File: src/rtl/sd_spi_card_responder.sv
// SPI-mode SD card responder: decodes 48-bit command frames on DI and answers
// R1/R3/R7 on DO after an NCR gap, tracking a minimal idle/app/busy card state.
`timescale 1ns/1ps
module sd_spi_card_responder #(
  parameter int unsigned NCR_BYTES         = 1,
  parameter int unsigned ACMD41_BUSY_COUNT = 2,
  parameter logic        CCS               = 1'b1,
  parameter logic        CHECK_CRC         = 1'b1
) (
  input  logic        clk,
  input  logic        reset,
  input  logic        SCLK,
  input  logic        CS,
  input  logic        DI,
  output logic        DO,
  output logic        cmd_valid,
  output logic [5:0]  cmd_index,
  output logic [31:0] cmd_arg,
  output logic        card_ready
);

  typedef enum logic [2:0] {
    ST_HUNT,
    ST_RECV,
    ST_DECODE,
    ST_GAP,
    ST_RESP
  } state_t;

  state_t      state_q, state_d;
  logic [2:0]  sclk_sync_q, sclk_sync_d;
  logic [1:0]  cs_sync_q, cs_sync_d;
  logic [1:0]  di_sync_q, di_sync_d;
  logic [47:0] shift_q, shift_d;
  logic [5:0]  cnt_q, cnt_d;
  logic [6:0]  gap_q, gap_d;
  logic [39:0] resp_q, resp_d;
  logic [5:0]  rlen_q, rlen_d;
  logic        do_q, do_d;
  logic        valid_q, valid_d;
  logic [5:0]  index_q, index_d;
  logic [31:0] arg_q, arg_d;
  logic        idle_q, idle_d;
  logic        app_q, app_d;
  logic [7:0]  busy_q, busy_d;

  logic        sclk_rise, sclk_fall, cs_high, di_s;
  logic [5:0]  frm_idx;
  logic [31:0] frm_arg;
  logic        crc_bad;
  logic [7:0]  r1;
  logic [39:0] rsp_long;
  logic        is_long;

  function automatic logic [6:0] crc7(input logic [39:0] d);
    logic [6:0] c;
    logic       fb;
    c = '0;
    for (int unsigned i = 0; i < 40; i++) begin
      fb = d[39-i] ^ c[6];
      c  = {c[5:0], 1'b0};
      if (fb) c = c ^ 7'h09;
    end
    return c;
  endfunction

  assign sclk_rise  = sclk_sync_q[1] & ~sclk_sync_q[2];
  assign sclk_fall  = ~sclk_sync_q[1] & sclk_sync_q[2];
  assign cs_high    = cs_sync_q[1];
  assign di_s       = di_sync_q[1];
  assign frm_idx    = shift_q[45:40];
  assign frm_arg    = shift_q[39:8];
  assign crc_bad    = CHECK_CRC && (frm_idx == 6'd0 || frm_idx == 6'd8) &&
                      (crc7(shift_q[47:8]) != shift_q[7:1]);

  assign DO         = do_q;
  assign cmd_valid  = valid_q;
  assign cmd_index  = index_q;
  assign cmd_arg    = arg_q;
  assign card_ready = ~idle_q;

  always_comb begin
    state_d     = state_q;
    sclk_sync_d = {sclk_sync_q[1:0], SCLK};
    cs_sync_d   = {cs_sync_q[0], CS};
    di_sync_d   = {di_sync_q[0], DI};
    shift_d     = shift_q;
    cnt_d       = cnt_q;
    gap_d       = gap_q;
    resp_d      = resp_q;
    rlen_d      = rlen_q;
    do_d        = do_q;
    valid_d     = 1'b0;
    index_d     = index_q;
    arg_d       = arg_q;
    idle_d      = idle_q;
    app_d       = app_q;
    busy_d      = busy_q;
    r1          = {5'b0, 1'b1, 1'b0, idle_q};
    rsp_long    = '0;
    is_long     = 1'b0;

    case (state_q)
      ST_HUNT: begin
        do_d = 1'b1;
        if (!cs_high && sclk_rise && !di_s) begin
          shift_d = {shift_q[46:0], di_s};
          cnt_d   = 6'd46;
          state_d = ST_RECV;
        end
      end
      ST_RECV: begin
        if (sclk_rise) begin
          shift_d = {shift_q[46:0], di_s};
          if (cnt_q == 6'd0) state_d = ST_DECODE;
          else               cnt_d   = cnt_q - 6'd1;
        end
      end
      ST_DECODE: begin
        valid_d = 1'b1;
        index_d = frm_idx;
        arg_d   = frm_arg;
        // CRC error takes priority over framing errors so a zeroed CRC byte reports 0x08.
        if (crc_bad) begin
          r1 = {4'b0, 1'b1, 2'b0, idle_q};
        end else if (shift_q[46] && shift_q[0]) begin
          app_d = 1'b0;
          case (frm_idx)
            6'd0: begin
              idle_d = 1'b1;
              busy_d = 8'(ACMD41_BUSY_COUNT);
              r1     = 8'h01;
            end
            6'd8: begin
              r1       = {7'b0, idle_q};
              is_long  = 1'b1;
              rsp_long = {r1, 20'h0, frm_arg[11:0]};
            end
            6'd55: begin
              app_d = 1'b1;
              r1    = {7'b0, idle_q};
            end
            6'd41: begin
              if (app_q) begin
                if (busy_q != 8'd0) begin
                  busy_d = busy_q - 8'd1;
                  r1     = 8'h01;
                end else begin
                  idle_d = 1'b0;
                  r1     = 8'h00;
                end
              end
            end
            6'd58: begin
              r1       = {7'b0, idle_q};
              is_long  = 1'b1;
              rsp_long = {r1, ~idle_q, CCS, 6'b0, 9'h1FF, 15'h0};
            end
            default: ;
          endcase
        end
        resp_d  = is_long ? rsp_long : {r1, 32'h0};
        rlen_d  = is_long ? 6'd40 : 6'd8;
        gap_d   = 7'(NCR_BYTES * 8);
        state_d = ST_GAP;
      end
      ST_GAP: begin
        if (sclk_fall) begin
          do_d = 1'b1;
          if (gap_q == 7'd1) state_d = ST_RESP;
          else               gap_d   = gap_q - 7'd1;
        end
      end
      ST_RESP: begin
        if (sclk_fall) begin
          if (rlen_q == 6'd0) begin
            do_d    = 1'b1;
            state_d = ST_HUNT;
          end else begin
            do_d   = resp_q[39];
            resp_d = {resp_q[38:0], 1'b0};
            rlen_d = rlen_q - 6'd1;
          end
        end
      end
      default: state_d = ST_HUNT;
    endcase

    // Abort overrides the transfer but keeps any card-state update made in DECODE.
    if (state_q != ST_HUNT && cs_high) begin
      state_d = ST_HUNT;
      do_d    = 1'b1;
    end
  end

  always_ff @(posedge clk or negedge reset) begin
    if (!reset) begin
      state_q     <= ST_HUNT;
      sclk_sync_q <= '0;
      cs_sync_q   <= '1;
      di_sync_q   <= '1;
      shift_q     <= '0;
      cnt_q       <= '0;
      gap_q       <= '0;
      resp_q      <= '0;
      rlen_q      <= '0;
      do_q        <= 1'b1;
      valid_q     <= 1'b0;
      index_q     <= '0;
      arg_q       <= '0;
      idle_q      <= 1'b1;
      app_q       <= 1'b0;
      busy_q      <= 8'(ACMD41_BUSY_COUNT);
    end else begin
      state_q     <= state_d;
      sclk_sync_q <= sclk_sync_d;
      cs_sync_q   <= cs_sync_d;
      di_sync_q   <= di_sync_d;
      shift_q     <= shift_d;
      cnt_q       <= cnt_d;
      gap_q       <= gap_d;
      resp_q      <= resp_d;
      rlen_q      <= rlen_d;
      do_q        <= do_d;
      valid_q     <= valid_d;
      index_q     <= index_d;
      arg_q       <= arg_d;
      idle_q      <= idle_d;
      app_q       <= app_d;
      busy_q      <= busy_d;
    end
  end

endmodule

File: config.mk
export PLATFORM = asap7
export DESIGN_NAME = sd_spi_card_responder
export DESIGN_NICKNAME = d
export VERILOG_FILES = /design/src/rtl/sd_spi_card_responder.sv
export SDC_FILE = /design/constraint.sdc
export NUM_CORES = 1
export LEC_CHECK = 0
export BUFFER_PORTS_ARGS = -buffer_cell BUFx3_ASAP7_75t_R
export CORE_MARGIN = 1
export CORE_UTILIZATION = 55
export CORNER = BC
export CTS_CLUSTER_DIAMETER = 5
export DETAILED_ROUTE_END_ITERATION = 10
export HOLD_SLACK_MARGIN = 10.0
export PLACE_DENSITY = 0.85
export RECOVER_POWER = 100
export SLEW_MARGIN = 20
export SYNTH_ARGS = -nofsm -noshare
export SYNTH_HDL_FRONTEND = slang
export SYNTH_SLANG_ARGS = --single-unit
File: constraint.sdc
# times in ps, capacitances in fF
create_clock -name clk -period 620 [get_ports clk]
set_clock_uncertainty 10 [all_clocks]
set_input_delay 93 -clock clk [delete_from_list [all_inputs] [get_ports clk]]
set_output_delay 93 -clock clk [all_outputs]
set_load 0.5 [all_outputs]
After elaboration in Yosys (flattened, before gate mapping)
Cells that the tools add are included.

Input port bits: 5. Flip-flop bits (word level): 167. Output and inout bits: 41.

Bitwise operators: 84. Add/subtract/negate cells: 4. Eq/ne operators: 27. Multiplexer cells: 92. Reductions and logical operators: 30.

Operators by type and width (number): 4-bit 2-to-1 mux (41); 40-bit 2-to-1 mux (3); 48-bit 2-to-1 mux (2); 48-bit one-hot mux with 2 select lines (1); 40-bit one-hot mux with 2 select lines (1); 2-bit NOT (39); 33-bit 2-to-1 mux (2); 33-bit one-hot mux with 2 select lines (1); 6-bit 2-to-1 mux (6); 1-bit XOR (36); 3-bit 2-to-1 mux (10); 6-bit one-hot mux with 2 select lines (2); 3-bit inequality test, second input constant (7); 2-bit inequality test, second input constant (10); 6-bit == test, second input constant (3); 6-bit logical NOT (3); 8-bit 2-to-1 mux (2); 8-bit one-hot mux with 2 select lines (1); 3-bit one-hot mux with 5 select lines (1); 3-bit AND reduction (5); 7-bit 2-to-1 mux (2); 7-bit one-hot mux with 2 select lines (1); 1-bit 2-to-1 mux (13); 6-bit AND reduction (2); other kinds (27) (43).

Depth between registers and ports, before layout
Gate-level depths: netlist (run 1).

Depth after elaboration: 85. Depth in mapped cells: 15. Mapped depth without buffers: 13.

Worst setup path after synthesis (run 1)
OpenSTA, ideal clock, no wires.

Path kind: register to register. Start: register shift_q[39]. End: register resp_q[7]. Required time: 594.8 ps. Buffers on the path: 1. Stages on the path, launching flop included: 15. Slack: 229.2 ps. Arrival time: 365.6 ps. Library setup time: 15.2 ps. Cells stage by stage: DFFASRHQNx1 > XNOR2x1 > XOR2x2 > XNOR2x1 > XNOR2x1 > XNOR2x2 > XOR2x2 > XNOR2x1 > XNOR2x2 > XNOR2x1 > OR3x1 > OR3x1 > BUFx6f > OA211x2 > AOI21x1.

Longest elaborated chain between the ends: 36. Elaborated cells between the ends (all ways): 82. Classes of those cells: 1 x eq/ne; 37 x mux; 43 x bitwise; 1 x reduce/logical.

RTL lines: start: declaration (line 34) `logic [47:0] shift_q, shift_d;`; start signal: assignment (line 219) `shift_q <= shift_d;`; 1-bit XOR * (line 60) `fb = d[39-i] ^ c[6];`; 4-bit 2-to-1 mux * (line 62) `if (fb) c = c ^ 7'h09;`; 4-bit 2-to-1 mux (2 in series) (line 62); 2-bit NOT (no line); 4-bit 2-to-1 mux (line 62); 1-bit XOR (line 60); 4-bit 2-to-1 mux (3 in series) (line 62); 2-bit NOT (no line); [17 not listed]; 2-bit NOT (no line); 4-bit 2-to-1 mux (line 62); 7-bit inequality test * (line 74) `(crc7(shift_q[47:8]) != shift_q[7:1]);`; 1-bit logical AND * (line 73) `assign crc_bad = CHECK_CRC && (frm_idx == 6'd0 || frm_idx == 6'd8) &&`; 1-bit 2-to-1 mux (line 124) `if (crc_bad) begin`; 1-bit 2-to-1 mux (line 103) `case (state_q)`; 40-bit 2-to-1 mux * (line 162) `resp_d = is_long ? rsp_long : {r1, 32'h0};`; 40-bit one-hot mux with 2 select lines * (line 103); end signal: assignment (line 222) `resp_q <= resp_d;`; end: declaration (line 37) `logic [39:0] resp_q, resp_d;`.

Mark *: on every way between the ends. The rest lies on a longest branch, timed or not. The select of a mux whose other input is x is not followed. A chain may end at the register's enable or synchronous reset.

Worst setup path in the final report (run 1)
Start: register state_q[0]. End: register resp_q[35].

Longest elaborated chain between the ends: 3. Elaborated cells between the ends (all ways): 7. Classes of those cells: 4 x eq/ne; 1 x mux; 2 x reduce/logical.

RTL lines: start: declaration (line 30) `state_t state_q, state_d;`; start signal: assignment (line 215) `state_q <= state_d;`; 3-bit == test or 3-bit by 2-bit == test with 1-bit output (tied branches) (line 103); 2-bit inequality test (no line) or 2-bit nonzero test (tied branches); 3-bit AND reduction (no line).

Parallel ways exist; a longest one is shown, timed or not.

==> impl_metrics.toml, run 1 <==
[run_status]
status = "complete, no violations"

[sta]
rsz0062_at_grt = "false"
fin_tns_setup_ps = 0
period_minus_slack_ps = 494
slew_headroom = 0.0971
fin_crit_sh = 0.797
setup_ws_ps = 126
hold_viol = 0
holdWs_ps = 17.3
setup_violations = 0
slew_violations = 0
fmax_ghz = 2.02
max_slew.worst_pin.slew_ps = 289

[worst_setup_path]
worstSetupEndpointType = "register"
crit_path_max_incr_delay_ps = 126
path_cells = "INVx1 > OR3x1 > INVx1 > NOR2x1 > AO21x1 > AO21x1 > OAI21x1"
start_kind = "register"
path_max_fanout = 46
crit_path_top_delay_cell = "INVx1"
path_class = "reg -> reg"
arrival_ps = 531
cp.required_ps = 657

[clock_network]
clock_sinks = 167
cts-hold-fix-buffers = 0
cts_resized = 0
numCtsBuffers = 17
htree_levels = 4
ctsRootBufferMaster = "BUFx4"
clk_pin_slew_ps = 14
cts_buffer_depth = 2
cts_tree = "built"
cts_setup_buffers = 0
clock_latency_ps = 65

[detailed_routing]
dr_total_vias = 7913
ant_nets = 0
routedWlPerCell_um = 1.85
routed_wl_um = 2140
drtPass1Iterations = 4
routed_via_density = 6.86
drc = 0
drt_iter0_markers = 173

[yosys]
synthesis.area_um2 = 132
syn_area_per_cell_um2 = 0.157
synth_warnings = 1
synth.top_cell.area_share = 0.481
yosysMostFrequentCell = "DFFASRHQNx1"
netlist_instances = 839
yosys-top-cells-count = "167 x DFFASRHQNx1, 82 x NAND2x1, 73 x INVx1"
ys_top_cells_by_area = "DFFASRHQNx1 48%, XNOR2x2 5.6%, NAND2x1 5.4%"
synth_largest_area_cell = "DFFASRHQNx1"
synth_flop_cell = "DFFASRHQNx1"
ys_seq_elements = 167
ys_types = 32
async_flop_share = 1.00
ys_seq_area_frac = 0.481

[min_path]
hold_path_class = "in -> reg"

[floorplanning]
die_x_um = 17.5
core_um2 = 238
io_pins = 46
start_util = 0.554
die_area_um2 = 305
die_y_um = 17.5
rows = 57

[global_route]
grt_pass1_vias = 7404
grt_start_max_net_pins = 69
grt_first_pass_wirelength_um = 3640
grt-ovfl-total = 0
track_usage = 0.0901

[placement]
hpwl_um = 1500
portBuffers = 45
placed_area_um2 = 143
place_ws_ps = 191
place_congestion = 0.551

[job]
max-cap-violations = 0

[cells_and_area]
stdcell_area_um2 = 149
drive_above_1_share = 0.286
syn_to_final_growth_pct = 13.1
nNetsFinal = 1032
n_antenna_cell = 0
[kinds of logic after synthesis]
kind of cell              after synthesis  share of synthesized area
and+or+nand+nor                       242                      0.164
AOI/OAI and AO/OA                     212                      0.179
DFF                                   167                      0.481
buffers and inverters                 120                     0.0536
xor gates and xnor gates               97                      0.122
other                                   1                   0.000332
[per-layer routing]
layer  global-route usage  vias up  part of all wire  routed length (µm)
M5                 0.0201        2             0.018                  38
M2                  0.207     4505              0.35                 756
M3                  0.193      438              0.55                1170
M1                      -     2914                 -                   -
M4                 0.0202       54             0.083                 177
M7                      0        -                 0                   0
M6                      0        0                 0                   0
[layout make-up]
cell class                 instances  area [µm²]
fill                            1075        88.8
sequential                       167        63.3
multi-input combinational        551        61.2
tie                              167        7.30
clock buffer                      19        3.72
timing repair buffer              50        3.65
tap                              114        3.32
inverter                          73        3.19
clock inverter                    13        3.13
[state kept, by name (all words and copies together), names as in the netlist]
signal and flops:
resp_q 40, cmd_arg 32, state_q 3, cnt_q 6
cs_sync_q 2, cmd_valid 1, shift_q 48, gap_q 7
idle_q 1, DO 1, app_q 1, rlen_q 6
di_sync_q 2, sclk_sync_q 3, cmd_index 6, busy_q 8
[worst max-delay path: cells and delay by family (launching register included)]
kind                   cells  cell delay, ps
flip-flops                 1              71
AO/OA/AOI/OAI              3              59
AND/OR/NAND/NOR            2             165
buffers and inverters      2             158
[through the flow]
stage | instances | util
2_1_floorplan | 1005 | -
3_3_place_gp | 1122 | 0.601
3_5_place_dp | 1122 | 0.601
4_1_cts | 1154 | 0.629
5_1_grt | 1154 | 0.626
6_report | 1154 | 0.626
[final timing paths]
kind | to | cells past startpoint | slack (ps) | start
worst max-delay path | resp_q[35] | 7 | 126 | state_q[0]
worst min-delay path | sclk_sync_q[0] | 1 | 17 | SCLK
worst max register to register | resp_q[35] | 7 | 126 | state_q[0]
worst min register to register | di_sync_q[1] | 1 | 21 | di_sync_q[0]
max in group asynchronous | shift_q[47] | 2 | 373 | reset
min in group asynchronous | cnt_q[4] | 1 | 62 | reset
[cell usage in the layout, fill, tap and decap left out, types with 4 or more instances in the layout]
cell,instances
XNOR2x2,46
BUFx10,16
OR4x1,5
XOR2x2,13
NAND2x1,82
AO21x1,31
OA21x2,57
OAI21x1,25
AND2x2,60
OR2x2,13
AND4x1,10
OA211x2,15
TIEHIx1,167
XNOR2x1,38
OA22x2,10
CKINVDCx6p67,4
AND3x1,17
BUFx2,50
OR3x1,36
NOR2x1,15
INVx1,73
AOI21x1,61
DFFASRHQNx1,167
AO32x1,5
Power of run 1 is not shown: default switching activity piles up to over one toggle a cycle in this logic, so the estimate is an artifact.
==> inputs of run 2 (changes only) <==
- PLACE_DENSITY: 0.85 -> 0.87
- clock period: 620 -> 440 ps (I/O delays scaled with it)
==> impl_metrics.toml, run 2 (synthesis results as in run 1) <==
[clock_network]
clock_latency_ps = 67
clk_pin_slew_ps = 15
cts_tree = "built"
cts_setup_buffers = 0
cts_buffer_depth = 2
ctsRootBufferMaster = "BUFx4"
numCtsBuffers = 17
clock_sinks = 167
htree_levels = 4

[global_route]
grt_first_pass_wirelength_um = 3730
grt-ovfl-total = 0
track_usage = 0.0928
grt_pass1_vias = 7633
grt_start_max_net_pins = 82

[min_path]
hold_path_class = "in -> reg"

[detailed_routing]
routed_wl_um = 2240
wl_m2_um = 766
dr_total_vias = 8213
routed_via_density = 6.97
ant_nets = 0
wl_m4_um = 211
wl_m3_um = 1220
routedWlPerCell_um = 1.90
drtPass1Iterations = 4
routed.top_layer = "M5"
drt_iter0_markers = 242
drc = 0

[placement]
portBuffers = 45
place_congestion = 0.543
hpwl_um = 1530

[job]
max-cap-violations = 0

[cells_and_area]
largest_reg_flops = 48
nNetsFinal = 1056
mostFrequentLayoutCells = "167 x DFFASRHQNx1, 167 x TIEHIx1, 82 x NAND2x1"
drive_above_1_share = 0.302
top_register = "shift_q"
syn_to_final_growth_pct = 14.9
n_antenna_cell = 0

[worst_setup_path]
path_max_fanout = 12
r2r_setup_slack_ps = 15
cp.required_ps = 478
worstSetupEndpointType = "register"
arrival_ps = 464
start_kind = "register"
path_class = "reg -> reg"

[sta]
max_slew.worst_pin.slew_ps = 227
fin_crit_sh = 0.966
hold_viol = 0
rsz0062_at_grt = "false"
slew_violations = 0
setup_violations = 0
fmax_ghz = 2.35
fin_tns_setup_ps = 0
slew_headroom = 0.291
period_minus_slack_ps = 425

[floorplanning]
rows = 57
die_area_um2 = 305
io_pins = 46
die_x_um = 17.5
die_y_um = 17.5
start_util = 0.554
core_um2 = 238

[run_status]
status = "complete, no violations"
==> run 2: changes by cell type in the layout (fill, tap and decap cells not counted) <==
cell	delta
BUFx2	+11
BUFx3	+12
BUFx6f	+1
BUFx8	-2
CKINVDCx10	+2
CKINVDCx5p33	-2
CKINVDCx6p67	-1
CKINVDCx8	+3
INVx3	-1
INVx4	+1
==> run 2: final timing paths <==
kind,startpoint,end,cells past startpoint
max in group asynchronous,reset,shift_q[27],2
max,shift_q[41],resp_q[6],13
max reg2reg,shift_q[41],resp_q[6],13
min in group asynchronous,reset,gap_q[6],1
min reg2reg,sclk_sync_q[0],sclk_sync_q[1],1
min,CS,cs_sync_q[0],3
==> run 2: final cells by class <==
cell class / count / area [µm²]
fill: 1049 / 86.5
sequential: 167 / 63.3
multi-input combinational: 551 / 61.2
tie: 167 / 7.30
timing repair buffer: 74 / 5.64
clock inverter: 15 / 3.82
clock buffer: 17 / 3.37
tap: 114 / 3.32
inverter: 73 / 3.19
==> run 2: routing by layer <==
layer  track usage  vias to the layer above
M1               -                     2960
M2           0.214                     4661
M3           0.198                      539
M4          0.0210                       53
M5          0.0212                        0
M6               0                        0
M7               0                        -
==> run 2: critical path, cell delays in order, from the launching register on <==
cell,delay (ps)
DFFASRHQNx1,66
XNOR2x1,28
XNOR2x2,31
XNOR2x1,19
XNOR2x1,19
XOR2x2,30
XNOR2x1,21
XNOR2x1,18
XNOR2x2,27
XNOR2x1,18
OR3x1,28
OR3x1,44
OA211x2,35
AOI21x1,11
==> run 2: repair_timing <==
action / in CTS / in global routing
gates resized for setup: 0 / 0
hold buffers: 6 / 2
hold endpoints to repair: 3 / 2
==> run 2: through the flow <==
step	hold WS, ps	utilization	instances	instance area [µm²]	worst slack [ps]
final	14.2	0.636	1178	151	14.8
after global routing	12.3	0.636	1178	151	6.29
after global placement	21.2	0.607	1138	144	28.7
after floorplan	20.8	-	1005	139	49.2
after detailed placement	21.3	0.607	1138	144	24.2
after CTS	11.3	0.639	1176	152	18.1
Power of run 2 is left out for the same reason.
==> inputs of run 3 (changes only) <==
- CORE_MARGIN: 1 -> 2.5
==> impl_metrics.toml, run 3 (synthesis results as in run 1) <==
[sta]
setup_ws_ps = 14.7
rsz0062_at_grt = "false"
slew_headroom = 0.395
slew_violations = 0
max_slew.worst_pin.slew_ps = 194
hold_viol = 0
fmax_ghz = 2.35
period_minus_slack_ps = 425
setup_violations = 0
fin_tns_setup_ps = 0
fin_crit_sh = 0.967

[worst_setup_path]
critPathTopFamily = "XOR/XNOR gates"
crit_path_max_incr_delay_ps = 59
arrival_ps = 465
crit_buf_inv = 0
cp_common_cell = "XNOR2x1"
crit_path_top_delay_cell = "DFFASRHQNx1"
path_class = "reg -> reg"
path_cells = "XNOR2x1 > XNOR2x1 > XNOR2x1 > XNOR2x1 > XNOR2x1 > XNOR2x1 > XNOR2x1 > OA21x2 > XNOR2x2 > AO21x1 > OR3x1 > OA211x2 > AOI21x1"
worstSetupEndpointType = "register"
cp.required_ps = 479
path_max_fanout = 12
start_kind = "register"

[min_path]
hold_path_class = "in -> async"

[detailed_routing]
dr_total_vias = 8098
drc = 0
routedWlPerCell_um = 1.94
drt_iter0_markers = 159
drtPass1Iterations = 4
routed_via_density = 6.87
routed_wl_um = 2280
ant_nets = 0

[placement]
place_ws_ps = 14.1
place_congestion = 0.544
place_inst = 1134
placed_area_um2 = 144
portBuffers = 45
hpwl_um = 1570

[clock_network]
cts_resized = 0
clock_latency_ps = 66
cts_buffer_depth = 2
numCtsBuffers = 17
ctsRootBufferMaster = "BUFx4"
htree_levels = 4
clk_pin_slew_ps = 14
cts_tree = "built"
clock_sinks = 167

[floorplanning]
die_area_um2 = 419
die_x_um = 20.5
io_pins = 46
rows = 56
die_y_um = 20.5
start_util = 0.566
core_um2 = 233

[cells_and_area]
n_antenna_cell = 0
largest_reg_flops = 48
stdcell_area_um2 = 152
multi_input_area_um2 = 61.2
fillers = 1044
drive_above_1_share = 0.305
seq_area_um2 = 63.3
syn_to_final_growth_pct = 15.1
layout.cells.non_filler = 1179
top_register = "shift_q"
nNetsFinal = 1059
mostFrequentLayoutCells = "167 x DFFASRHQNx1, 167 x TIEHIx1, 82 x NAND2x1"

[global_route]
grt_pass1_vias = 7639
grt_start_max_net_pins = 87
track_usage = 0.0669
grt-ovfl-total = 0
grt_first_pass_wirelength_um = 3730

[job]
max-cap-violations = 0

[run_status]
status = "complete, no violations"
[run 3: timing repair]
item	4_1_cts	5_1_grt
endpoints found under the setup margin	0	7
hold buffers	6	4
setup buffers	0	1
endpoints found under the hold margin	3	28
[run 3: layout make-up]
cell class,count,area share
clock inverters,14,0.0252
well taps,112,0.0216
clock buffers,18,0.0238
flip-flops and latches,167,0.418
inverters,73,0.0212
tie cells,167,0.0482
multi-input cells,551,0.404
repair buffers,77,0.0380
[run 3: per-stage QoR]
step	utilization	hold slack [ps]
after floorplan	-	20.8
after global placement	0.619	21.3
after detailed placement	0.619	21.5
after CTS	0.653	11.2
after global routing	0.651	11.7
final	0.651	14.6
[run 3: worst reg2reg max path, stage delays in order, from the launching register on]
cell and delay (ps):
DFFASRHQNx1 59, XNOR2x1 29, XNOR2x1 25, XNOR2x1 24, XNOR2x1 28, XNOR2x1 27, XNOR2x1 26, XNOR2x1 24
OA21x2 20, XNOR2x2 27, AO21x1 20, OR3x1 43, OA211x2 39, AOI21x1 10
[run 3: metal layers]
metal | global-route usage | wire length, µm | vias to the layer above
M1 | - | - | 2967
M2 | 0.147 | 793 | 4651
M3 | 0.142 | 1220 | 437
M4 | 0.0234 | 226 | 43
M5 | 0.0118 | 37 | 0
M6 | 0 | 0 | 0
M7 | 0 | 0 | -
[run 3: worst paths after layout]
kind	from	end	slack [ps]	cells past startpoint
worst max-delay path	shift_q[39]	resp_q[4]	15	13
worst min-delay path	reset	gap_q[4]	15	2
worst max register to register	shift_q[39]	resp_q[4]	15	13
worst min register to register	cs_sync_q[0]	cs_sync_q[1]	19	1
max in group asynchronous	reset	cmd_arg[19]	241	4
min in group clk	SCLK	sclk_sync_q[0]	15	3
Power of run 3 is left out for the same reason.
